===== src/rtl/xcvr245_pkg.sv =====
// Shared types and constants for the 74HCT245 transceiver controller.
package xcvr245_pkg;

  typedef enum logic [2:0] {
    S_IDLE,
    S_SETUP,
    S_SETTLE,
    S_OWN,
    S_DRAIN
  } xcvr_state_t;

  typedef enum logic {
    OWN_AB,
    OWN_BA
  } owner_t;

  localparam logic DIR_AB = 1'b1;
  localparam logic DIR_BA = 1'b0;

  // Round-robin pick: on a tie the side that did not own last wins.
  function automatic owner_t arb_pick(input logic ab, input logic ba, input owner_t last);
    if (ab && ba) return (last == OWN_AB) ? OWN_BA : OWN_AB;
    else if (ab)  return OWN_AB;
    else          return OWN_BA;
  endfunction

endpackage


===== src/rtl/xcvr245_dwell_timer.sv =====
// Loadable saturating down-counter; done is high once the count reaches zero.
module dwell_timer #(
  parameter int W = 2
) (
  input  logic         clk,
  input  logic         rst,
  input  logic         load_i,
  input  logic [W-1:0] val_i,
  output logic         done_o
);

  logic [W-1:0] cnt_q;

  // Load on request, otherwise count down and hold at zero.
  always_ff @(posedge clk or posedge rst) begin
    if (rst) begin
      cnt_q <= '0;
    end else if (load_i) begin
      cnt_q <= val_i;
    end else if (cnt_q != '0) begin
      cnt_q <= cnt_q - W'(1);
    end
  end

  assign done_o = (cnt_q == '0);

endmodule


===== src/rtl/xcvr245_ctrl.sv =====
// Sequences dir/nOE of one shared octal transceiver between an A->B and a
// B->A requester, with dead time around every direction change and an
// enable-settling wait before each grant.
module xcvr245_ctrl
  import xcvr245_pkg::*;
#(
  parameter int TURN_CYCLES   = 2,
  parameter int SETTLE_CYCLES = 2,
  parameter int MAX_HOLD      = 0
) (
  input  logic clk,
  input  logic rst,
  input  logic req_ab,
  input  logic req_ba,
  output logic dir,
  output logic nOE,
  output logic gnt_ab,
  output logic gnt_ba,
  output logic busy
);

  localparam int TMAX = (TURN_CYCLES > SETTLE_CYCLES) ? TURN_CYCLES : SETTLE_CYCLES;
  localparam int TW   = $clog2(TMAX + 1);
  localparam int HW   = (MAX_HOLD > 0) ? $clog2(MAX_HOLD + 1) : 1;

  // A dwell of N cycles is loaded as N-1 so done fires on the Nth edge.
  localparam logic [TW-1:0] TURN_LD   = TW'(TURN_CYCLES - 1);
  localparam logic [TW-1:0] SETTLE_LD = TW'(SETTLE_CYCLES - 1);
  localparam logic [HW-1:0] HOLD_LAST = HW'((MAX_HOLD > 0) ? MAX_HOLD - 1 : 0);

  xcvr_state_t   state_q, state_d;
  owner_t        cur_q, cur_d, last_q, last_d;
  logic [HW-1:0] hold_q, hold_d;
  logic          dir_q, dir_d, noe_q, noe_d;
  logic          gab_q, gab_d, gba_q, gba_d, busy_q, busy_d;
  logic          tmr_load;
  logic [TW-1:0] tmr_val;
  logic          tmr_done;
  owner_t        win;
  logic          cur_req, oth_req;

  dwell_timer #(.W(TW)) u_dwell (
    .clk    (clk),
    .rst    (rst),
    .load_i (tmr_load),
    .val_i  (tmr_val),
    .done_o (tmr_done)
  );

  assign win     = arb_pick(req_ab, req_ba, last_q);
  assign cur_req = (cur_q == OWN_AB) ? req_ab : req_ba;
  assign oth_req = (cur_q == OWN_AB) ? req_ba : req_ab;

  // Next-state and next-output decode; outputs follow the next state so they are registered.
  always_comb begin
    state_d  = state_q;
    cur_d    = cur_q;
    last_d   = last_q;
    hold_d   = hold_q;
    dir_d    = dir_q;
    tmr_load = 1'b0;
    tmr_val  = TURN_LD;
    unique case (state_q)
      S_IDLE, S_DRAIN: begin
        // DRAIN hands straight to a pending request so there is no idle bubble.
        if (state_q == S_IDLE || tmr_done) begin
          if (req_ab || req_ba) begin
            state_d  = S_SETUP;
            cur_d    = win;
            dir_d    = (win == OWN_AB) ? DIR_AB : DIR_BA;
            tmr_load = 1'b1;
            tmr_val  = TURN_LD;
          end else begin
            state_d = S_IDLE;
          end
        end
      end
      S_SETUP, S_SETTLE: begin
        if (!cur_req) begin
          state_d  = S_DRAIN;
          tmr_load = 1'b1;
          tmr_val  = TURN_LD;
        end else if (tmr_done && state_q == S_SETUP) begin
          state_d  = S_SETTLE;
          tmr_load = 1'b1;
          tmr_val  = SETTLE_LD;
        end else if (tmr_done) begin
          state_d = S_OWN;
          last_d  = cur_q;
          hold_d  = '0;
        end
      end
      S_OWN: begin
        if (!cur_req) begin
          state_d  = S_DRAIN;
          tmr_load = 1'b1;
        end else if (MAX_HOLD > 0 && oth_req) begin
          hold_d = hold_q + HW'(1);
          if (hold_q == HOLD_LAST) begin
            state_d  = S_DRAIN;
            tmr_load = 1'b1;
          end
        end
      end
      default: state_d = S_IDLE;
    endcase
    noe_d  = !(state_d == S_SETTLE || state_d == S_OWN);
    gab_d  = (state_d == S_OWN) && (cur_d == OWN_AB);
    gba_d  = (state_d == S_OWN) && (cur_d == OWN_BA);
    busy_d = (state_d != S_IDLE);
  end

  // State and registered pin drivers; reset parks the transceiver disabled, A->B.
  always_ff @(posedge clk or posedge rst) begin
    if (rst) begin
      state_q <= S_IDLE;
      cur_q   <= OWN_BA;
      last_q  <= OWN_BA;
      hold_q  <= '0;
      dir_q   <= DIR_AB;
      noe_q   <= 1'b1;
      gab_q   <= 1'b0;
      gba_q   <= 1'b0;
      busy_q  <= 1'b0;
    end else begin
      state_q <= state_d;
      cur_q   <= cur_d;
      last_q  <= last_d;
      hold_q  <= hold_d;
      dir_q   <= dir_d;
      noe_q   <= noe_d;
      gab_q   <= gab_d;
      gba_q   <= gba_d;
      busy_q  <= busy_d;
    end
  end

  assign dir    = dir_q;
  assign nOE    = noe_q;
  assign gnt_ab = gab_q;
  assign gnt_ba = gba_q;
  assign busy   = busy_q;

endmodule

===== config.mk =====
export PLATFORM = asap7
export DESIGN_NAME = xcvr245_ctrl
export DESIGN_NICKNAME = d
export VERILOG_FILES = /design/src/rtl/xcvr245_pkg.sv /design/src/rtl/xcvr245_dwell_timer.sv /design/src/rtl/xcvr245_ctrl.sv
export SDC_FILE = /design/constraint.sdc
export NUM_CORES = 1
export LEC_CHECK = 0
export BUFFER_PORTS_ARGS = -buffer_cell BUFx2_ASAP7_75t_R
export CORE_UTILIZATION = 30
export CORNER = BC
export DETAILED_ROUTE_END_ITERATION = 16
export PLACE_DENSITY = 0.49
export SYNTH_ARGS = -nofsm -noshare
export SYNTH_HDL_FRONTEND = slang
export SYNTH_SLANG_ARGS = --single-unit

===== constraint.sdc =====
# times in ps, capacitances in fF
create_clock -name clk -period 310 [get_ports clk]
set_input_delay 15.5 -clock clk [delete_from_list [all_inputs] [get_ports clk]]
set_output_delay 15.5 -clock clk [all_outputs]
set_load 0.5 [all_outputs]

==> results of run 1 <==
[state kept, by name, indices dropped and copies added, names as in the netlist]
signal / count
busy: 1
dir: 1
nOE: 1
gnt_ba: 1
last_q: 1
u_dwell.cnt_q: 2
gnt_ab: 1
cur_q: 1
state_q: 3
[layout by cell type (no fill, tap or decap)]
master	count
OA21x2	2
TIEHIx1	12
NAND2x1	6
DFFASRHQNx1	12
AO21x2	3
OA211x2	3
NOR3x1	1
AND3x1	3
OAI21x1	3
AND2x2	2
AO21x1	3
OR2x2	1
AOI21x1	3
NOR2x1	1
AO32x1	1
AND5x1	1
OR3x1	2
AND2x4	2
INVx1	11
BUFx2	11
AND4x2	1
[metal layers]
layer  wire length, um  vias to the layer above  part of all wire [%]  track usage (%)
M1                   -                      240                     -                -
M2                  58                      326                    41             6.62
M3                  64                       33                    46             5.79
M4                  10                       10                   7.1             1.34
M5                   7                        0                   5.0             2.31
M6                   0                        0                     0                0
M7                   0                        -                     0                0
[cell families (layout without fill, tap and decap cells)]
group | after synthesis | in the layout | share of synthesized area, %
AO/OA/AOI/OAI | 18 | 18 | 20.2
buffers and inverters | 16 | 22 | 11.4
AND/OR/NAND/NOR | 20 | 20 | 20.8
flip-flops | 12 | 12 | 47.3
other | 1 | 12 | 0.455
[how the worst max path moves through the flow]
stage / startpoint / to / slack [ps]
2_1_floorplan: state_q[2] / u_dwell.cnt_q[1] / 164
3_3_place_gp: state_q[0] / u_dwell.cnt_q[1] / 149
3_5_place_dp: u_dwell.cnt_q[0] / u_dwell.cnt_q[1] / 151
4_1_cts: state_q[2] / u_dwell.cnt_q[1] / 149
5_1_grt: state_q[2] / u_dwell.cnt_q[1] / 145
6_report: state_q[2] / u_dwell.cnt_q[1] / 148
[through the flow]
stage,cells,setup slack [ps],power [uW]
final,124,148,272
after global routing,124,145,282
after CTS,124,149,273
after detailed placement,121,151,243
after global placement,121,149,244
after floorplan,78,164,241
[power groups by stage]
| stage | clock network (uW) | registers, uW | logic [uW] |
|---|---|---|---|
| after global placement | 0 | 113 | 131 |
| after detailed placement | 0 | 113 | 130 |
| final | 30.8 | 111 | 129 |
| after global routing | 32.9 | 113 | 136 |
| after floorplan | 0 | 93.2 | 147 |
| after CTS | 31.6 | 111 | 130 |
[worst max-delay path, stage by stage (launching register included)]
cell and delay, ps:
DFFASRHQNx1 61, AO21x1 26, OA211x2 29, AO21x2 21, NOR3x1 10
[cell type report]
cell class,instances,area [um^2]
Sequential cell,12,4.55
Timing Repair Buffer,8,0.583
Fill cell,154,18.9
Tie cell,12,0.525
Clock buffer,3,0.219
Tap cell,40,1.17
Multi-Input combinational cell,38,3.94
Inverter,11,0.481
==> flow_metrics.env, run 1 <==
export IMPL_required_ps=327
export IMPL_intPower_uw=165
export IMPL_cts_max_level=1
export IMPL_grt_max_degree=13
export IMPL_grt_pass1_wl_um=238
export IMPL_fin_area_um2=11.5
export IMPL_rsz0062_at_grt="no"
export IMPL_die_x_um=7.66
export IMPL_syn_inst=67
export IMPL_hold_worst_slack_ps=1.68
export IMPL_utilization_pct=37.8
export IMPL_synth_top_flop_cell="DFFASRHQNx1"
export IMPL_worstReg2RegEnd="u_dwell.cnt_q[1]"
export IMPL_cts_setup_buffers=0
export IMPL_clock_power_share_pct=11.3
export IMPL_clockBufferDepth=2
export IMPL_worst_setup_path_end_kind="flop"
export IMPL_diodes=0
export IMPL_reg2reg_from="state_q[2]"
export IMPL_setup_tns_ps=0
export IMPL_seq_area_frac_synth_pct=47.3
export IMPL_rr_worst_depth=4
export IMPL_place_congestion=0.459
export IMPL_ys_seq_elements=12
export IMPL_hold_viol=0
export IMPL_cts_sinks=12
export IMPL_synthToLayoutAreaGrowth_pct=19.1
export IMPL_min_period_over_period_pct=52.2
export IMPL_hpwlAfterDp_um=113
export IMPL_period_needed_ps=162
export IMPL_drive_gt1_share_pct=29.8
export IMPL_combinationalPowerShare_pct=47.6
export IMPL_yosysMostFrequentCell="DFFASRHQNx1"
export IMPL_synth_cell_types=22
export IMPL_rrSetupSlack_ps=148
export IMPL_grt_use_total_pct=3.23
export IMPL_path_class="flop to flop"
export IMPL_portBuffers=8
export IMPL_hold_buffers=0
export IMPL_drt_iter0_markers=4
export IMPL_initial_core_util_pct=31.7
export IMPL_ioPinCount=9
export IMPL_synth_top_cells_by_count="12 x DFFASRHQNx1, 11 x INVx1, 6 x NAND2x1"
export IMPL_core_um2=30.3
export IMPL_overflow=0
export IMPL_cts_tree="built"
export IMPL_viasPerCell=4.91
export IMPL_worstSetupStartpointType="flop"
export IMPL_peakVddDrop_mv=6.50
export IMPL_worstPathMaxFanout=7
export IMPL_p_switching_uw=107
export IMPL_maxCapViolations=0
export IMPL_ys_top_cells_by_area="DFFASRHQNx1 47%, NAND2x1 5.5%, INVx1 5.0%"
export IMPL_max_freq_ghz=6.18
export IMPL_wl_per_cell_um=1.13
export IMPL_fin_skew_ps=1.56
export IMPL_die_height_um=7.66
export IMPL_yosysTopAreaCell="DFFASRHQNx1"
export IMPL_synth_top_area_share_pct=47.3
export IMPL_vias=609
export IMPL_clk_insertion_delay_late_ps=30
export IMPL_nets=90
export IMPL_cts_repair_resized=0
export IMPL_synth_async_sr_flop_share_pct=100
export IMPL_slew_headroom_pct=74.2
export IMPL_ant_nets=0
export IMPL_hp_class="primary input to async pin"
export IMPL_numCtsBuffers=3
export IMPL_rows=20
export IMPL_root_buffer="BUFx2"
export IMPL_tightest_slew_ps=82.6
export IMPL_synth_warnings=1
export IMPL_grt_pass1_vias=553
export IMPL_setup_viol=0
export IMPL_dr_pass1_iters=2
export IMPL_p_leak_uw=0.00496
export IMPL_dieArea_um2=58.7
export IMPL_outcome="finished, final reports clean"
export IMPL_clkSlewWorstSetupHoldPaths_ps=15
export IMPL_cp_arrival_ps=179
export IMPL_dpl_cell_area_um2=11.2
export IMPL_syn_avg_cell_area_um2=0.144
export IMPL_postRouteWirelength_um=140
export IMPL_p_per_area_mw_per_mm2=23700
export IMPL_drc=0
export IMPL_syn_area_um2=9.62
export IMPL_finalMaxSlewViolations=0
export IMPL_p_sw_share_pct=39.4
export IMPL_power_frac_seq_pct=41.0
(Power assumes the default switching activity.)
==> run 2, diff against run 1 <==
ABC_AREA = 1   (was default)
PLACE_DENSITY = 0.48   (was 0.49)
clock period = 160 ps   (was 310 ps; I/O delays follow)
==> flow_metrics.env, run 2 <==
export IMPL_synthToLayoutAreaGrowth_pct=34.8
export IMPL_fin_area_um2=14.2
export IMPL_setup_viol=0
export IMPL_cp_slowest_stage_delay_ps=51
export IMPL_slew_headroom_pct=73.6
export IMPL_syn_inst=74
export IMPL_ys_top_cells_by_area="DFFASRHQNx1 43%, AOI21x1 7.8%, NAND2x2 6.9%"
export IMPL_dieArea_um2=62.8
export IMPL_synth_cell_types=16
export IMPL_syn_area_um2=10.5
export IMPL_min_path_cells=4
export IMPL_rsz0062_at_grt="yes"
export IMPL_clk_insertion_delay_late_ps=30
export IMPL_hp_class="primary input to flop"
export IMPL_grt_pass1_wl_um=273
export IMPL_cts_sinks=12
export IMPL_dp_cells=144
export IMPL_drt_iter0_markers=0
export IMPL_synth_async_sr_flop_share_pct=100
export IMPL_clkSlewWorstSetupHoldPaths_ps=17
export IMPL_cp_startpoint="cur_q"
export IMPL_nets=112
export IMPL_clockBufferDepth=2
export IMPL_largest_reg_flops=3
export IMPL_place_congestion=0.480
export IMPL_diodes=0
export IMPL_cp_top_family="flip-flops"
export IMPL_critPathSlowestCell="DFFASRHQNx1"
export IMPL_hold_worst_slack_ps=4.69
export IMPL_grt_max_degree=13
export IMPL_crit_chain="NAND2x1, OAI21x1, NOR2x1, NOR2x1, BUFx3, AOI211x1"
export IMPL_drc=0
export IMPL_hpwlAfterDp_um=138
export IMPL_outcome="finished, final reports clean"
export IMPL_cts_max_level=1
export IMPL_p_per_area_mw_per_mm2=57500
export IMPL_synth_top_area_share_pct=43.2
export IMPL_numCtsBuffers=3
export IMPL_postRouteWirelength_um=159
export IMPL_dr_pass1_iters=1
export IMPL_drive_gt1_share_pct=36.4
export IMPL_seq_area_frac_synth_pct=43.2
export IMPL_grt_use_total_pct=3.64
export IMPL_final_cell_mix="12 x INVx1, 12 x DFFASRHQNx1, 12 x TIEHIx1, 12 x BUFx2, 9 x BUFx3"
export IMPL_rows=21
export IMPL_synth_warnings=1
export IMPL_rr_worst_depth=6
export IMPL_dpl_cell_area_um2=13.7
export IMPL_core_um2=33.4
export IMPL_portBuffers=8
export IMPL_path_class="flop to flop"
export IMPL_cp_depth=6
export IMPL_viasPerCell=4.48
export IMPL_ant_nets=0
export IMPL_overflow=0
export IMPL_cts_tree="built"
export IMPL_ys_seq_elements=12
export IMPL_synth_top_flop_cell="DFFASRHQNx1"
export IMPL_initial_core_util_pct=31.5
export IMPL_critPathBufInv=1
export IMPL_fin_cells=149
export IMPL_setup_tns_ps=0
export IMPL_ioPinCount=9
export IMPL_utilization_pct=42.5
export IMPL_root_buffer="BUFx2"
export IMPL_hold_viol=0
export IMPL_synth_top_cells_by_count="12 x DFFASRHQNx1, 12 x INVx1, 7 x AOI21x1, 7 x NAND2x1"
export IMPL_period_needed_ps=156
export IMPL_die_x_um=7.92
export IMPL_syn_avg_cell_area_um2=0.142
export IMPL_worst_setup_path_end_kind="flop"
export IMPL_die_height_um=7.92
export IMPL_cts_setup_buffers=0
export IMPL_yosysTopAreaCell="DFFASRHQNx1"
export IMPL_min_period_over_period_pct=97.3
export IMPL_tightest_slew_ps=84.5
export IMPL_cp_arrival_ps=172
export IMPL_finalMaxSlewViolations=0
export IMPL_cp_common_cell="NOR2x1"
export IMPL_maxCapViolations=0
export IMPL_reg2reg_from="cur_q"
export IMPL_worstPathMaxFanout=4
export IMPL_vias=668
export IMPL_wl_per_cell_um=1.07
export IMPL_required_ps=176
export IMPL_grt_pass1_vias=645
export IMPL_min_delay_start="req_ba"
export IMPL_peakVddDrop_mv=18.9
export IMPL_p_leak_uw=0.00676
export IMPL_max_freq_ghz=6.43
export IMPL_reg_top3="state_q: 3 flops, u_dwell.cnt_q: 2 flops"
export IMPL_worstSetupStartpointType="flop"
export IMPL_fill_cells=198
export IMPL_fin_skew_ps=1.85
export IMPL_top_register="state_q"
[run 2: cell count changes after synthesis, moves of 3 or more]
cell,change
NAND2x2,+5
NOR2x1,+5
AOI21x1,+4
INVx2,+4
AND3x1,-3
AO21x2,-3
AOI211x1,+3
OA211x2,-3
OAI21x1,+3
[run 2: what timing repair did]
action	4_1_cts	5_1_grt
gates resized for setup	0	0
endpoints found under the setup margin	0	2
endpoints found under the hold margin	8	0
hold buffers	1	0
[run 2: layout make-up]
| type | count | area [um^2] | area share [%] |
|---|---|---|---|
| tie | 12 | 0.525 | 3.70 |
| timing repair buffer | 20 | 1.74 | 12.2 |
| multi-input combinational | 42 | 4.91 | 34.6 |
| tap | 42 | 1.22 | 8.63 |
| inverter | 17 | 0.846 | 5.96 |
| clock buffer | 4 | 0.394 | 2.77 |
| sequential | 12 | 4.55 | 32.1 |
[run 2: logic make-up (layout without fill, tap and decap cells)]
| kind of cell | Yosys count | after routing | synth area share (%) |
|---|---|---|---|
| buf+inv | 19 | 41 | 10.8 |
| compound gates | 19 | 19 | 21.9 |
| other cells | 1 | 12 | 0.416 |
| simple gates | 23 | 23 | 23.7 |
| flops | 12 | 12 | 43.2 |
[run 2: power breakdown]
group          internal, uW  total, uW  leakage (uW)  switching [uW]
combinational           216        521       0.00512             304
sequential              174        204       0.00136            30.2
clock                  53.1       91.9      0.000283            38.7
[run 2: per-stage QoR]
stage | worst slack [ps] | total power [uW]
finish | 4.38 | 816
CTS | 3.70 | 824
floorplan | -0.225 | 612
global placement | 8.61 | 731
detailed placement | 7.36 | 731
global route | -0.814 | 849
[run 2: tightest hold or removal path, delay by kind of cell]
kind / cells / cell delay, ps
buf+inv: 1 / 14
simple gates: 1 / 10
compound gates: 2 / 15
[run 2: final timing paths]
| kind | to | slack, ps |
|---|---|---|
| max in group asynchronous | last_q | 115 |
| worst min-delay path | dir | 5 |
| worst min register to register | dir | 39 |
| worst max-delay path | gnt_ab | 4 |
| min in group asynchronous | busy | 5 |
| worst max register to register | gnt_ab | 4 |
[run 2: per-layer routing]
metal  vias to the layer above  share of wire, %  GRT usage, %  wire length (um)
M2                         364                42          7.53                66
M4                          11               3.8          1.45                 6
M6                           0                 0             0                 0
M5                           0               4.4          1.93                 7
M1                         279                 -             -                 -
M7                           -                 0             0                 0
M3                          14                50          7.08                79
==> run 3, diff against run 2 <==
BUFFER_PORTS_ARGS = -buffer_cell BUFx3_ASAP7_75t_R   (was -buffer_cell BUFx2_ASAP7_75t_R)
==> flow_metrics.env, run 3 (synthesis results as in run 2) <==
export IMPL_outcome="finished, final reports clean"
export IMPL_cts_sinks=12
export IMPL_rsz0062_at_grt="yes"
export IMPL_hp_class="primary input to flop"
export IMPL_cp_arrival_ps=172
export IMPL_synthToLayoutAreaGrowth_pct=36.4
export IMPL_dp_cells=144
export IMPL_cts_setup_buffers=0
export IMPL_max_freq_ghz=6.42
export IMPL_drt_iter0_markers=11
export IMPL_peakVddDrop_mv=21.2
export IMPL_nets=112
export IMPL_grt_pass1_vias=628
export IMPL_dr_pass1_iters=2
export IMPL_drive_gt1_share_pct=36.4
export IMPL_hold_worst_slack_ps=2.80
export IMPL_viasPerCell=4.41
export IMPL_clockBufferDepth=2
export IMPL_vias=657
export IMPL_reg_top3="state_q: 3 flops, u_dwell.cnt_q: 2 flops"
export IMPL_rrSetupSlack_ps=4
export IMPL_numCtsBuffers=3
export IMPL_rows=21
export IMPL_cp_slowest_stage_delay_ps=51
export IMPL_ant_nets=0
export IMPL_crit_chain="NAND2x1, OAI21x1, NOR2x1, NOR2x1, BUFx3, AOI211x1"
export IMPL_clk_insertion_delay_late_ps=30
export IMPL_utilization_pct=43.0
export IMPL_dpl_cell_area_um2=13.8
export IMPL_finalMaxSlewViolations=0
export IMPL_initial_core_util_pct=31.5
export IMPL_fin_skew_ps=1.75
export IMPL_p_leak_uw=0.00704
export IMPL_ioPinCount=9
export IMPL_setup_tns_ps=0
export IMPL_path_class="flop to flop"
export IMPL_cts_tree="built"
export IMPL_worst_setup_path_end_kind="flop"
export IMPL_critPathSlowestCell="DFFASRHQNx1"
export IMPL_grt_pass1_wl_um=280
export IMPL_cts_max_level=1
export IMPL_worstSetupStartpointType="flop"
export IMPL_postRouteWirelength_um=166
export IMPL_wl_per_cell_um=1.11
export IMPL_hpwlAfterDp_um=136
export IMPL_p_per_area_mw_per_mm2=57800
export IMPL_maxCapViolations=0
export IMPL_cp_top_family="flip-flops"
export IMPL_fin_cells=149
export IMPL_period_needed_ps=156
export IMPL_clkSlewWorstSetupHoldPaths_ps=17
export IMPL_diodes=0
export IMPL_cp_common_cell="NOR2x1"
export IMPL_required_ps=177
export IMPL_grt_use_total_pct=3.74
export IMPL_top_register="state_q"
export IMPL_root_buffer="BUFx2"
export IMPL_layout_cells_most_common="BUFx3"
export IMPL_die_x_um=7.92
export IMPL_grt_max_degree=13
export IMPL_setup_viol=0
export IMPL_min_period_over_period_pct=97.4
export IMPL_core_um2=33.4
export IMPL_hold_viol=0
export IMPL_fin_area_um2=14.4
export IMPL_largest_reg_flops=3
export IMPL_final_cell_mix="16 x BUFx3, 12 x INVx1, 12 x DFFASRHQNx1, 12 x TIEHIx1, 7 x AOI21x1"
export IMPL_drc=0
export IMPL_critPathBufInv=1
export IMPL_tightest_slew_ps=84.5
export IMPL_dieArea_um2=62.8
export IMPL_overflow=0
export IMPL_worstPathMaxFanout=4
export IMPL_portBuffers=8
export IMPL_place_congestion=0.480
export IMPL_die_height_um=7.92
export IMPL_slew_headroom_pct=73.6
==> run 3: cell count changes in the layout (fill, tap and decap cells not counted) <==
| cell | change |
|---|---|
| BUFx2 | -8 |
| BUFx3 | +7 |
| BUFx6f | +1 |
==> run 3: timing repair <==
action	4_1_cts	5_1_grt
endpoints found under the setup margin	0	3
hold endpoints to repair	8	0
resized for setup	0	1
hold buffers	1	0
==> run 3: power by group <==
group          switching, uW  internal [uW]
clock network           39.2           53.2
logic                    304            230
registers               29.9            174
total                    374            457
==> run 3: layer usage <==
metal  vias up  track usage [%]  wire, um
M7           -                0         0
M6           0                0         0
M5           0             1.50         7
M4           8             1.10         8
M3          21             7.40        84
M2         350             8.33        66
M1         278                -         -
==> run 3: worst paths after layout <==
path,startpoint,end,cells after the start
worst max-delay path,cur_q,gnt_ba,6
min in group asynchronous,rst,busy,3
worst min register to register,dir,dir,1
worst max register to register,cur_q,gnt_ba,6
max in group asynchronous,rst,last_q,3
worst min-delay path,req_ba,dir,4
==> run 3: worst min-delay path: stages <==
cell     delay (ps)
BUFx3            12
AOI21x1           9
NAND2x2          10
OAI21x1           6
==> run 3: layout make-up <==
class / count / area, um^2
clock buffer: 4 / 0.394
fill: 178 / 19.0
inverter: 17 / 0.846
multi-input combinational: 42 / 4.91
sequential: 12 / 4.55
tap: 42 / 1.22
tie: 12 / 0.525
timing repair buffer: 20 / 1.91
==> run 3: stage by stage <==
step / setup WS (ps) / power [uW]
finish: 4.17 / 830
global route: -1.65 / 866
CTS: 3.03 / 833
detailed placement: 6.60 / 739
global placement: 7.28 / 739
floorplan: -0.225 / 612
